File: config.mk
export PLATFORM = asap7
export DESIGN_NAME = spi_slave_core
export DESIGN_NICKNAME = d
export VERILOG_FILES = /design/src/rtl/spi_slave_core.sv
export SDC_FILE = /design/constraint.sdc
export NUM_CORES = 1
export LEC_CHECK = 0
export ABC_CLOCK_PERIOD_IN_PS = 310
export BUFFER_PORTS_ARGS = -buffer_cell BUFx2_ASAP7_75t_R
export CORE_MARGIN = 1
export CORE_UTILIZATION = 58
export CORNER = TC
export CTS_BUF_LIST = BUFx4_ASAP7_75t_R BUFx8_ASAP7_75t_R
export DETAILED_ROUTE_END_ITERATION = 8
export PLACE_DENSITY = 0.89
export SLEW_MARGIN = 15
export SYNTH_ARGS = -nofsm -noshare
export SYNTH_HDL_FRONTEND = slang
export SYNTH_SLANG_ARGS = --single-unit
export TNS_END_PERCENT = 1
File: constraint.sdc
# times in ps, capacitances in fF
create_clock -name clk -period 310 [get_ports clk]
set_input_delay 62 -clock clk [delete_from_list [all_inputs] [get_ports clk]]
set_output_delay 62 -clock clk [all_outputs]
set_load 2 [all_outputs]
File: src/rtl/spi_slave_core.sv
// spi_slave_core: SPI slave serial engine with rx/tx valid-ready handshakes
module spi_slave_core #(
  parameter int DATA_WIDTH = 8,
  parameter bit CPOL = 1'b0,
  parameter bit CPHA = 1'b0
) (
  input  logic                  clk,
  input  logic                  rst,
  input  logic                  sclk_s,
  input  logic                  cs_n_s,
  input  logic                  mosi_s,
  output logic                  miso,
  output logic                  miso_oe,
  output logic [DATA_WIDTH-1:0] rx_data,
  output logic                  rx_valid,
  input  logic                  rx_ready,
  output logic                  rx_overrun,
  input  logic [DATA_WIDTH-1:0] tx_data,
  input  logic                  tx_valid,
  output logic                  tx_ready,
  output logic                  tx_underrun
);
  localparam int CW = $clog2(DATA_WIDTH);
  typedef enum logic {IDLE, ACTIVE} state_t;
  state_t state, state_d;
  logic sclk_q, rise, fall, samp, shft, start, abort, act, done, load, wr, hold_full, load_pending;
  logic [CW-1:0] bit_cnt;
  logic [DATA_WIDTH-1:0] tx_shift, hold, rx_word;
  logic [DATA_WIDTH-2:0] rx_shift;
  always_comb begin
    state_d = cs_n_s ? IDLE : ACTIVE;
    rise = sclk_s & ~sclk_q;
    fall = ~sclk_s & sclk_q;
    samp = (CPOL ^ CPHA) ? fall : rise;
    shft = (CPOL ^ CPHA) ? rise : fall;
    start = (state == IDLE) && !cs_n_s;
    abort = (state == ACTIVE) && cs_n_s;
    act = (state == ACTIVE) && !cs_n_s;
    done = act && samp && (bit_cnt == CW'(DATA_WIDTH-1));
    load = start || (act && shft && load_pending);
    wr = tx_valid && !hold_full;
    rx_word = {rx_shift, mosi_s};
  end
  always_ff @(posedge clk) begin
    if (rst) state <= IDLE;
    else state <= state_d;
  end
  always_ff @(posedge clk) begin
    if (rst) begin
      sclk_q <= 1'b0;
      miso_oe <= 1'b0;
      rx_overrun <= 1'b0;
      tx_underrun <= 1'b0;
      rx_valid <= 1'b0;
      hold_full <= 1'b0;
      hold <= '0;
      tx_shift <= '0;
      rx_data <= '0;
      rx_shift <= '0;
      bit_cnt <= '0;
      load_pending <= 1'b0;
    end else begin
      sclk_q <= sclk_s;
      miso_oe <= !cs_n_s;
      rx_overrun <= done && rx_valid && !rx_ready;
      tx_underrun <= load && !hold_full;
      rx_valid <= done || (rx_valid && !rx_ready);
      hold_full <= wr || (hold_full && !load);
      if (wr) hold <= tx_data;
      if (load) tx_shift <= hold_full ? hold : '0;
      else if (act && shft && (!CPHA || bit_cnt != '0)) tx_shift <= tx_shift << 1;
      if (done) rx_data <= rx_word;
      if (abort) begin
        bit_cnt <= '0;
        load_pending <= 1'b0;
        rx_shift <= '0;
      end else begin
        if (act && samp) begin
          rx_shift <= rx_word[DATA_WIDTH-2:0];
          bit_cnt <= done ? '0 : bit_cnt + 1'b1;
        end
        load_pending <= done || (load_pending && !load);
      end
    end
  end
  assign miso = tx_shift[DATA_WIDTH-1];
  assign tx_ready = !hold_full;
endmodule

==> results of run 1 <==
==> cell usage in the layout, fill, tap and decap left out, drive strengths merged <==
master  instances
OAI21           2
AND4            1
AO21           15
NAND2          25
OR2            10
OA21            2
OR5             2
AND2            3
AOI21           9
XOR2            1
INV            27
DFFHQN         41
AND3            8
OR4             2
OR3             3
OA211          25
BUF            39
NOR2            4
==> synthesized netlist by cell type <==
cell      number  area (um2)
OR4x1          1       0.102
NAND2x1       25        2.19
AND2x2         3       0.262
AO21x1        15        1.31
XOR2x2         1       0.160
OAI21x1        2       0.233
BUFx6f         2       0.292
OR2x4          1       0.117
AND3x1         8       0.700
NOR2x1         4       0.350
DFFHQNx1      41        12.0
AND4x1         1       0.102
INVx2          1      0.0583
OR2x2          9       0.787
AOI21x1        9        1.05
OR4x2          1       0.117
OR5x1          2       0.233
OR3x1          3       0.262
BUFx2          9       0.656
BUFx3          1      0.0875
OA21x2         2       0.204
OA211x2       25        2.92
INVx1         24        1.05
==> worst register-to-register path, stage by stage (launching register included) <==
cell	delay, ps
DFFHQNx1	68
OR3x1	41
OR5x1	59
BUFx3	38
NAND2x1	21
OA211x2	28
==> metal layers <==
| metal | wire length [um] | up-vias | global-route usage [%] |
|---|---|---|---|
| M4 | 42 | 25 | 3.29 |
| M6 | 0 | 0 | 0 |
| M5 | 19 | 0 | 3.28 |
| M1 | - | 689 | - |
| M2 | 155 | 850 | 16.1 |
| M7 | 0 | - | 0 |
| M3 | 160 | 79 | 11.6 |
==> cell families (layout without fill, tap and decap cells) <==
kind of cell	after synthesis	in the layout	share of synthesized area (%)
simple gates	58	58	20.7
buf+inv	37	66	8.51
compound gates	53	53	22.7
xor+xnor	1	1	0.637
flops	41	41	47.5
==> stage by stage <==
step,total power [mW],setup slack (ps),cell area [um2],std cells
2_1_floorplan,0.200,59.9,25.2,190
3_3_place_gp,0.207,53.3,28.0,259
3_5_place_dp,0.207,46.2,28.0,259
4_1_cts,0.296,50.0,28.9,267
5_1_grt,0.303,40.6,28.9,267
6_report,0.296,47.1,28.9,267
==> layout make-up <==
cell class | instances | area (um2)
clock buffers | 6 | 0.685
clock inverters | 2 | 0.160
fillers | 214 | 13.5
inverters | 25 | 1.11
multi-input cells | 112 | 11.1
flip-flops and latches | 41 | 12.0
well taps | 48 | 1.40
repair buffers | 33 | 2.48
==> worst paths after layout <==
check                           slack, ps          end  cells after the start         from
worst max-delay path                   47   rx_data[2]                      5   bit_cnt[0]
worst min-delay path                   25   rx_overrun                      3     rx_ready
worst max register to register         47   rx_data[2]                      5   bit_cnt[0]
worst min register to register         65  tx_shift[0]                      2  tx_shift[0]
==> sequential cells by signal, indices dropped and copies added, names as in the netlist <==
register / cells
bit_cnt: 3
hold: 8
hold_full: 1
load_pending: 1
rx_data: 8
rx_overrun: 1
rx_shift: 7
rx_valid: 1
sclk_q: 1
state: 1
tx_shift: 8
tx_underrun: 1
==> where the power goes <==
group | internal [mW] | switching (mW) | total (mW)
Sequential | 0.163 | 0.00403 | 0.167
Combinational | 0.0164 | 0.0172 | 0.0336
Clock | 0.0428 | 0.0518 | 0.0946
Total | 0.223 | 0.0730 | 0.296
==> out/qor.csv, run 1 <==
stage,metric,value,unit
run_status,run_status,"finished, final reports clean",
timing,hold_viol,0,
timing,clock_skew,3.21,ps
critical_path,cp_data_arrival_time,310,ps
routing,via_per_inst,6.15,
critical_path,crit_path_end_kind,register,
final_layout,finalNetCount,233,
final_layout,areaGrowthSynthToFinish,14.6,%
global_route,grt_use_total,6.93,%
timing,rsz0062_at_grt,no,
critical_path,worst_path_largest_cell_delay,68,ps
yosys,syn-num-nets,205,
critical_path,critical_path_required,357,ps
yosys,ys_seq_elements,41,
routing,routed_wirelength,377,um
timing,fin_crit,263,ps
final_layout,layout.core_utilization,68.2,%
critical_path,crit_type,reg2reg,
cts,clk_pin_slew_worst_paths,25,ps
routing,routed-via-count,1643,
cts,cts_buffers,5,
timing,maximum_frequency_from_static_timing_analysis,3.80,GHz
floorplan,std_cell_rows,24,
final_layout,layout-drive-gt1-share,38.4,%
routing,route.antenna.remaining_nets,0,
floorplan,fp.dieH,8.59,um
global_route,grt_pass1_vias,1590,
placed_design,placement.io_buffers,28,
critical_path,critical_path.cell_chain,OR3x1 -> OR5x1 -> BUFx3 -> NAND2x1 -> OA211x2,
global_route,global_route.overflow_total,0,
timing,post-route-period-util,84.8,%
global_route,grt_first_pass_wirelength,672,um
worst_hold_path,worst_hold_path_type,in2reg,
critical_path,crit_family,simple AND/OR/NAND/NOR gates,
floorplan,num_ports,29,
timing,slew-limit-headroom,57.7,%
routing,first_pass_iters,2,
yosys,post_synthesis_sequential_area_ratio,47.5,%
floorplan,die_x,8.59,um
cts,htree_num_levels,2,
cts,cts_tree,built,
routing,drt_iter0_drc,26,
cts,cts_hold_buf,0,
yosys,synthesis.area,25.2,um2
placed_design,place_hpwl,271,um
cts,cts_num_sinks,41,
yosys,ys.warnings.count,1,
power_and_ir_drop,ir_drop,3.07,mV
final_layout,antennaDiodeCount,0,
yosys,post_synth.cell_area_avg,0.133,um2
critical_path,cp_max_fo,15,
cts,postCtsSetupBuffers,0,
global_route,maximum_number_of_pins_on_one_net_before_global_route_repair,20,
power_and_ir_drop,power_per_cell_area,10200,nW/um2
cts,clock_tree_buf_depth,2,
yosys,synth.distinct_cells,23,
critical_path,worst_setup_path_start_kind,register,
placed_design,gpl.final_weighted_congestion,0.480,
timing,tightest_slew,135,ps
yosys,number_of_cells_produced_by_synthesis,190,
floorplan,starting_density_of_the_core,59.5,%
cts,cts_repair_resize_count,0,
routing,wire_per_inst,1.41,um
job,timing.max_cap.violations,0,
cts,clock_tree.root_cell,BUFx4,
timing,slew_violations,0,
critical_path,cp_slowest_cell,DFFHQNx1,
power_and_ir_drop,p_leak,25.6,nW
floorplan,floorplan_die_area,73.8,um2
critical_path,cp_num_buf_inv,1,
routing,remaining_drc_errors,0,
timing,setup_violations,0,
floorplan,core-area,42.3,um2
timing,fin_worst_hold_slack,24.9,ps
timing,setup_tns,0,ps
cts,clk_latency,56,ps
Note: power is estimated with default switching activity, not from simulation.
==> run 2: changes to the inputs <==
Settings changed: ABC_CLOCK_PERIOD_IN_PS 310 to 240, CORE_UTILIZATION 58 to 53, PLACE_DENSITY 0.89 to 0.86.
Clock period 310 ps to 240 ps, I/O delays scaled along.
==> out/qor.csv, run 2 (synthesis results as in run 1) <==
stage,metric,value,unit
timing,fin_crit,234,ps
floorplan,core-area,46.3,um2
floorplan,num_ports,29,
placed_design,gpl.final_weighted_congestion,0.478,
critical_path,crit_start,bit_cnt[0],
timing,clock_skew,3.52,ps
routing,via_per_inst,6.01,
timing,hold_viol,0,
global_route,grt_use_total,6.31,%
run_status,run_status,"finished, final reports clean",
cts,cts_tree,built,
power_and_ir_drop,power_per_cell_area,12600,nW/um2
critical_path,cp_max_fo,9,
routing,top_layer_used,M5,
final_layout,final_common_cell,DFFHQNx1,
cts,cts_num_sinks,41,
critical_path,cp_slowest_cell,DFFHQNx1,
critical_path,reg2reg_depth,5,
routing,m3_length,175,um
power_and_ir_drop,p_leak,28.2,nW
global_route,global_route.overflow_total,0,
placed_design,post_dp_cell_area,29.0,um2
final_layout,finalNetCount,246,
placed_design,numPlacedInstances,269,
critical_path,crit_family,simple AND/OR/NAND/NOR gates,
routing,route.antenna.remaining_nets,0,
timing,setup_violations,0,
cts,htree_num_levels,2,
timing,tightest_slew,110,ps
floorplan,std_cell_rows,25,
routing,first_pass_iters,4,
global_route,grt_first_pass_wirelength,646,um
placed_design,placement.io_buffers,28,
critical_path,worst_path_largest_cell_delay,57,ps
final_layout,antennaDiodeCount,0,
critical_path,crit_type,reg2reg,
timing,post-route-period-util,97.5,%
timing,rsz0062_at_grt,no,
cts,clk_latency,57,ps
power_and_ir_drop,fin_total_pwr,0.381,mW
final_layout,top_regs,"hold (8), rx_data (8), tx_shift (8)",
critical_path,worst-r2r-setup-slack,6,ps
floorplan,starting_density_of_the_core,54.4,%
floorplan,fp.dieH,8.89,um
floorplan,die_x,8.89,um
routing,routed_wirelength,394,um
critical_path,worst_setup_path_start_kind,register,
final_layout,areaGrowthSynthToFinish,19.9,%
cts,clk_pin_slew_worst_paths,25,ps
placed_design,place_hpwl,278,um
critical_path,critical_path.cell_chain,OR3x1 -> OR5x1 -> BUFx6f -> OR4x2 -> INVx2,
cts,clock_tree_buf_depth,2,
timing,maximum_frequency_from_static_timing_analysis,4.27,GHz
routing,drt_iter0_drc,30,
critical_path,timing.rr.end,rx_overrun,
final_layout,instances_no_fill,282,
cts,clock_tree.root_cell,BUFx4,
critical_path,critical_path.reg2reg.startpoint,bit_cnt[0],
timing,slew_violations,0,
final_layout,fill_cell_instance_count_of_the_final_layout,246,
critical_path,cp_num_cells,5,
floorplan,floorplan_die_area,79.1,um2
final_layout,layout.core_utilization,65.2,%
critical_path,cp-endpoint,rx_overrun,
timing,setup_tns,0,ps
final_layout,post-route-cell-area,30.2,um2
cts,cts_buffers,5,
routing,wirelength_m2,163,um
global_route,maximum_number_of_pins_on_one_net_before_global_route_repair,20,
global_route,grt_pass1_vias,1583,
critical_path,critical_path_required,286,ps
critical_path,crit_path_end_kind,register,
routing,wire_per_inst,1.40,um
routing,wl_m4,35,um
routing,routed-via-count,1696,
final_layout,layout-drive-gt1-share,42.7,%
worst_hold_path,worst_hold_path_type,in2reg,
critical_path,cp_num_buf_inv,2,
timing,slew-limit-headroom,65.8,%
critical_path,cp_data_arrival_time,280,ps
final_layout,mostFrequentLayoutCells,"DFFHQNx1, BUFx2, OA211x2",
job,timing.max_cap.violations,0,
cts,cts_hold_buf,0,
power_and_ir_drop,ir_drop,3.35,mV
routing,remaining_drc_errors,0,
-- run 2: cell types whose count changed in the layout (fill, tap and decap cells not counted), sizes merged --
cell / previous run / this run
BUF: 39 / 52
-- run 2: power by group --
part,switching [mW],internal (mW)
registers,0.00516,0.211
logic,0.0229,0.0234
clock network,0.0688,0.0495
total,0.0968,0.284
-- run 2: worst min path at each step --
| stage | startpoint | end | slack (ps) | cells past startpoint |
|---|---|---|---|---|
| detailed placement | tx_shift[0] | tx_shift[0] | 64 | 2 |
| global placement | tx_shift[0] | tx_shift[0] | 63 | 2 |
| floorplan | cs_n_s | state | 45 | 1 |
| CTS | rx_ready | rx_overrun | 10 | 3 |
| global route | rx_ready | rx_overrun | 8 | 3 |
| finish | rx_ready | rx_overrun | 10 | 3 |
-- run 2: timing repair --
item / CTS / global route
pin swaps: 0 / 1
resized for setup: 1 / 0
endpoints found under the setup margin: 1 / 2
setup buffers: 1 / 3
gates cloned: 0 / 1
-- run 2: metrics by stage --
stage / worst slack [ps] / hold WS, ps
2_1_floorplan: -5.81 / 45.4
3_3_place_gp: 6.58 / 63.5
3_5_place_dp: 3.03 / 63.6
4_1_cts: 0.921 / 9.72
5_1_grt: 1.15 / 8.45
6_report: 5.92 / 9.95
-- run 2: tightest hold or removal path: stages --
cell and delay (ps):
BUFx2 14, OR4x2 16, INVx2 5
-- run 2: cell type report --
type	instances	area (um2)	share of cell area (%)
tap	50	1.46	4.83
multi-input combinational	112	11.2	36.9
clock inverter	2	0.175	0.579
inverter	25	1.12	3.72
timing repair buffer	46	3.72	12.3
clock buffer	6	0.612	2.03
sequential	41	12.0	39.6
-- run 2: metal layers --
layer  GRT usage (%)  vias up
M7                 0        -
M6                 0        0
M5              3.27        0
M4              2.54       19
M3              11.1       74
M2              14.2      888
M1                 -      715
==> run 3: changes to the inputs <==
--- a/config.mk
+++ b/config.mk
@@ -8,5 +8,5 @@
 export ABC_CLOCK_PERIOD_IN_PS = 240
 export BUFFER_PORTS_ARGS = -buffer_cell BUFx2_ASAP7_75t_R
-export CORE_MARGIN = 1
+export CORE_MARGIN = 2
 export CORE_UTILIZATION = 53
 export CORNER = TC
@@ -14,4 +14,5 @@
 export DETAILED_ROUTE_END_ITERATION = 8
 export PLACE_DENSITY = 0.86
+export REMOVE_ABC_BUFFERS = 1
 export SLEW_MARGIN = 15
 export SYNTH_ARGS = -nofsm -noshare
==> constraint.sdc (replaced) <==
# times in ps, capacitances in fF
create_clock -name clk -period 240 [get_ports clk]
set_input_delay 72 -clock clk [delete_from_list [all_inputs] [get_ports clk]]
set_output_delay 72 -clock clk [all_outputs]
set_load 2 [all_outputs]
==> out/qor.csv, run 3 (synthesis results as in run 1) <==
stage,metric,value,unit
final_layout,top_regs,"hold (8), rx_data (8), tx_shift (8)",
global_route,grt_use_total,4.69,%
floorplan,num_ports,29,
cts,clk_latency,56,ps
routing,wire_per_inst,1.59,um
cts,cts_buffers,5,
routing,first_pass_iters,2,
floorplan,std_cell_rows,24,
routing,routed-via-count,1707,
power_and_ir_drop,ir_drop,2.45,mV
final_layout,layout-drive-gt1-share,42.5,%
global_route,grt_first_pass_wirelength,734,um
global_route,grt_pass1_vias,1631,
floorplan,fp.dieH,10.9,um
floorplan,floorplan_die_area,119,um2
timing,setup_tns,0,ps
critical_path,critical_path.reg2reg.startpoint,bit_cnt[0],
final_layout,final_common_cell,DFFHQNx1,
cts,clock_tree.root_cell,BUFx4,
placed_design,gpl.final_weighted_congestion,0.530,
final_layout,mostFrequentLayoutCells,"DFFHQNx1, BUFx2, NAND2x1, OA211x2, INVx1",
run_status,run_status,"finished, final reports clean",
timing,clock_skew,3.23,ps
timing,fin_crit,233,ps
routing,via_per_inst,6.07,
critical_path,worst_setup_path_start_kind,register,
critical_path,cp_data_arrival_time,278,ps
floorplan,core-area,44.1,um2
routing,routed_wirelength,447,um
job,timing.max_cap.violations,0,
routing,wirelength_m2,168,um
timing,tightest_slew,80.5,ps
critical_path,critical_path_required,285,ps
worst_hold_path,worst_hold_path_type,in2reg,
power_and_ir_drop,p_leak,28.5,nW
timing,maximum_frequency_from_static_timing_analysis,4.29,GHz
global_route,maximum_number_of_pins_on_one_net_before_global_route_repair,13,
timing,post-route-period-util,97.2,%
final_layout,fill_cell_instance_count_of_the_final_layout,224,
timing,rsz0062_at_grt,no,
worst_hold_path,min_path_cells,3,
routing,wl_m4,36,um
cts,clk_pin_slew_worst_paths,23,ps
worst_hold_path,min-delay-start,rx_ready,
timing,fin_worst_hold_slack,36.0,ps
critical_path,cp_max_fo,12,
cts,htree_num_levels,2,
cts,clock_tree_buf_depth,2,
final_layout,areaGrowthSynthToFinish,20.5,%
critical_path,reg2reg_depth,5,
final_layout,finalNetCount,247,
cts,cts_num_sinks,41,
floorplan,starting_density_of_the_core,57.1,%
timing,postLayoutSetupSlackWorst,6.84,ps
timing,slew-limit-headroom,74.8,%
power_and_ir_drop,fin_total_pwr,0.387,mW
power_and_ir_drop,power_per_cell_area,12700,nW/um2
final_layout,antennaDiodeCount,0,
routing,m3_length,211,um
worst_hold_path,min_delay_worst_endpoint,rx_overrun,
timing,hold_viol,0,
timing,slew_violations,0,
final_layout,multi_input_comb_area,11.1,um2
final_layout,instances_no_fill,281,
final_layout,layout.core_utilization,68.9,%
timing,setup_violations,0,
placed_design,numPlacedInstances,271,
placed_design,placement.io_buffers,28,
placed_design,place_hpwl,331,um
placed_design,preCtsSetupSlack,-9.02,ps
floorplan,die_x,10.9,um
cts,cts_tree,built,
global_route,global_route.overflow_total,0,
routing,route.antenna.remaining_nets,0,
placed_design,post_dp_cell_area,29.4,um2
final_layout,post-route-cell-area,30.4,um2
routing,remaining_drc_errors,0,
routing,drt_iter0_drc,58,
critical_path,crit_type,reg2reg,
critical_path,timing.rr.end,rx_data[6],
final_layout,register_area,12.0,um2
critical_path,crit_path_end_kind,register,
critical_path,worst-r2r-setup-slack,7,ps
## run 3: cell count changes in the layout (fill, tap and decap cells not counted)
cell and delta:
INVx5 -1, BUFx4f +1, BUFx6f +2, NAND2x1 +1
NAND2x2 -1, BUFx2 -2, INVx3 -1, BUFx4 +2
## run 3: layer usage
metal	GRT usage [%]	share of wire, %	vias to the layer above
M1	-	-	717
M2	9.41	38	882
M3	8.74	47	83
M4	2.12	8.1	25
M5	2.69	6.9	0
M6	0	0	0
M7	0	0	-
## run 3: worst max-delay path by stage
stage | startpoint | endpoint | slack (ps) | cells past startpoint
6_report | bit_cnt[0] | rx_data[6] | 7 | 5
5_1_grt | bit_cnt[0] | rx_data[6] | 0.5 | 5
2_1_floorplan | bit_cnt[0] | rx_data[0] | -35 | 4
3_5_place_dp | sclk_s | rx_data[6] | -9 | 6
4_1_cts | state | miso_oe | 0.5 | 3
3_3_place_gp | sclk_s | rx_data[6] | -8 | 6
## run 3: layout make-up
cell class	count	area share (%)
Inverter	25	3.70
Multi-Input combinational cell	112	36.5
Tap cell	48	4.61
Sequential cell	41	39.4
Timing Repair Buffer	47	13.1
Clock buffer	8	2.69
## run 3: what timing repair did
item,4_1_cts,5_1_grt
setup buffers,3,0
endpoints found under the setup margin,1,7
pin swaps,0,1
hold buffers,0,0
resized for setup,3,0
## run 3: report_power, final
| group | total, mW | leakage [nW] | switching, mW | internal, mW |
|---|---|---|---|---|
| sequential | 0.216 | 9.12 | 0.00526 | 0.211 |
| clock | 0.122 | 0.955 | 0.0625 | 0.0597 |
| combinational | 0.0483 | 18.4 | 0.0235 | 0.0248 |
| total | 0.387 | 28.5 | 0.0912 | 0.296 |
## run 3: worst max-delay path, cell delays in order (launching register included)
cell,delay (ps)
DFFHQNx1,56
OR3x1,35
OR5x1,57
BUFx6f,31
NAND2x1,12
OA211x2,28
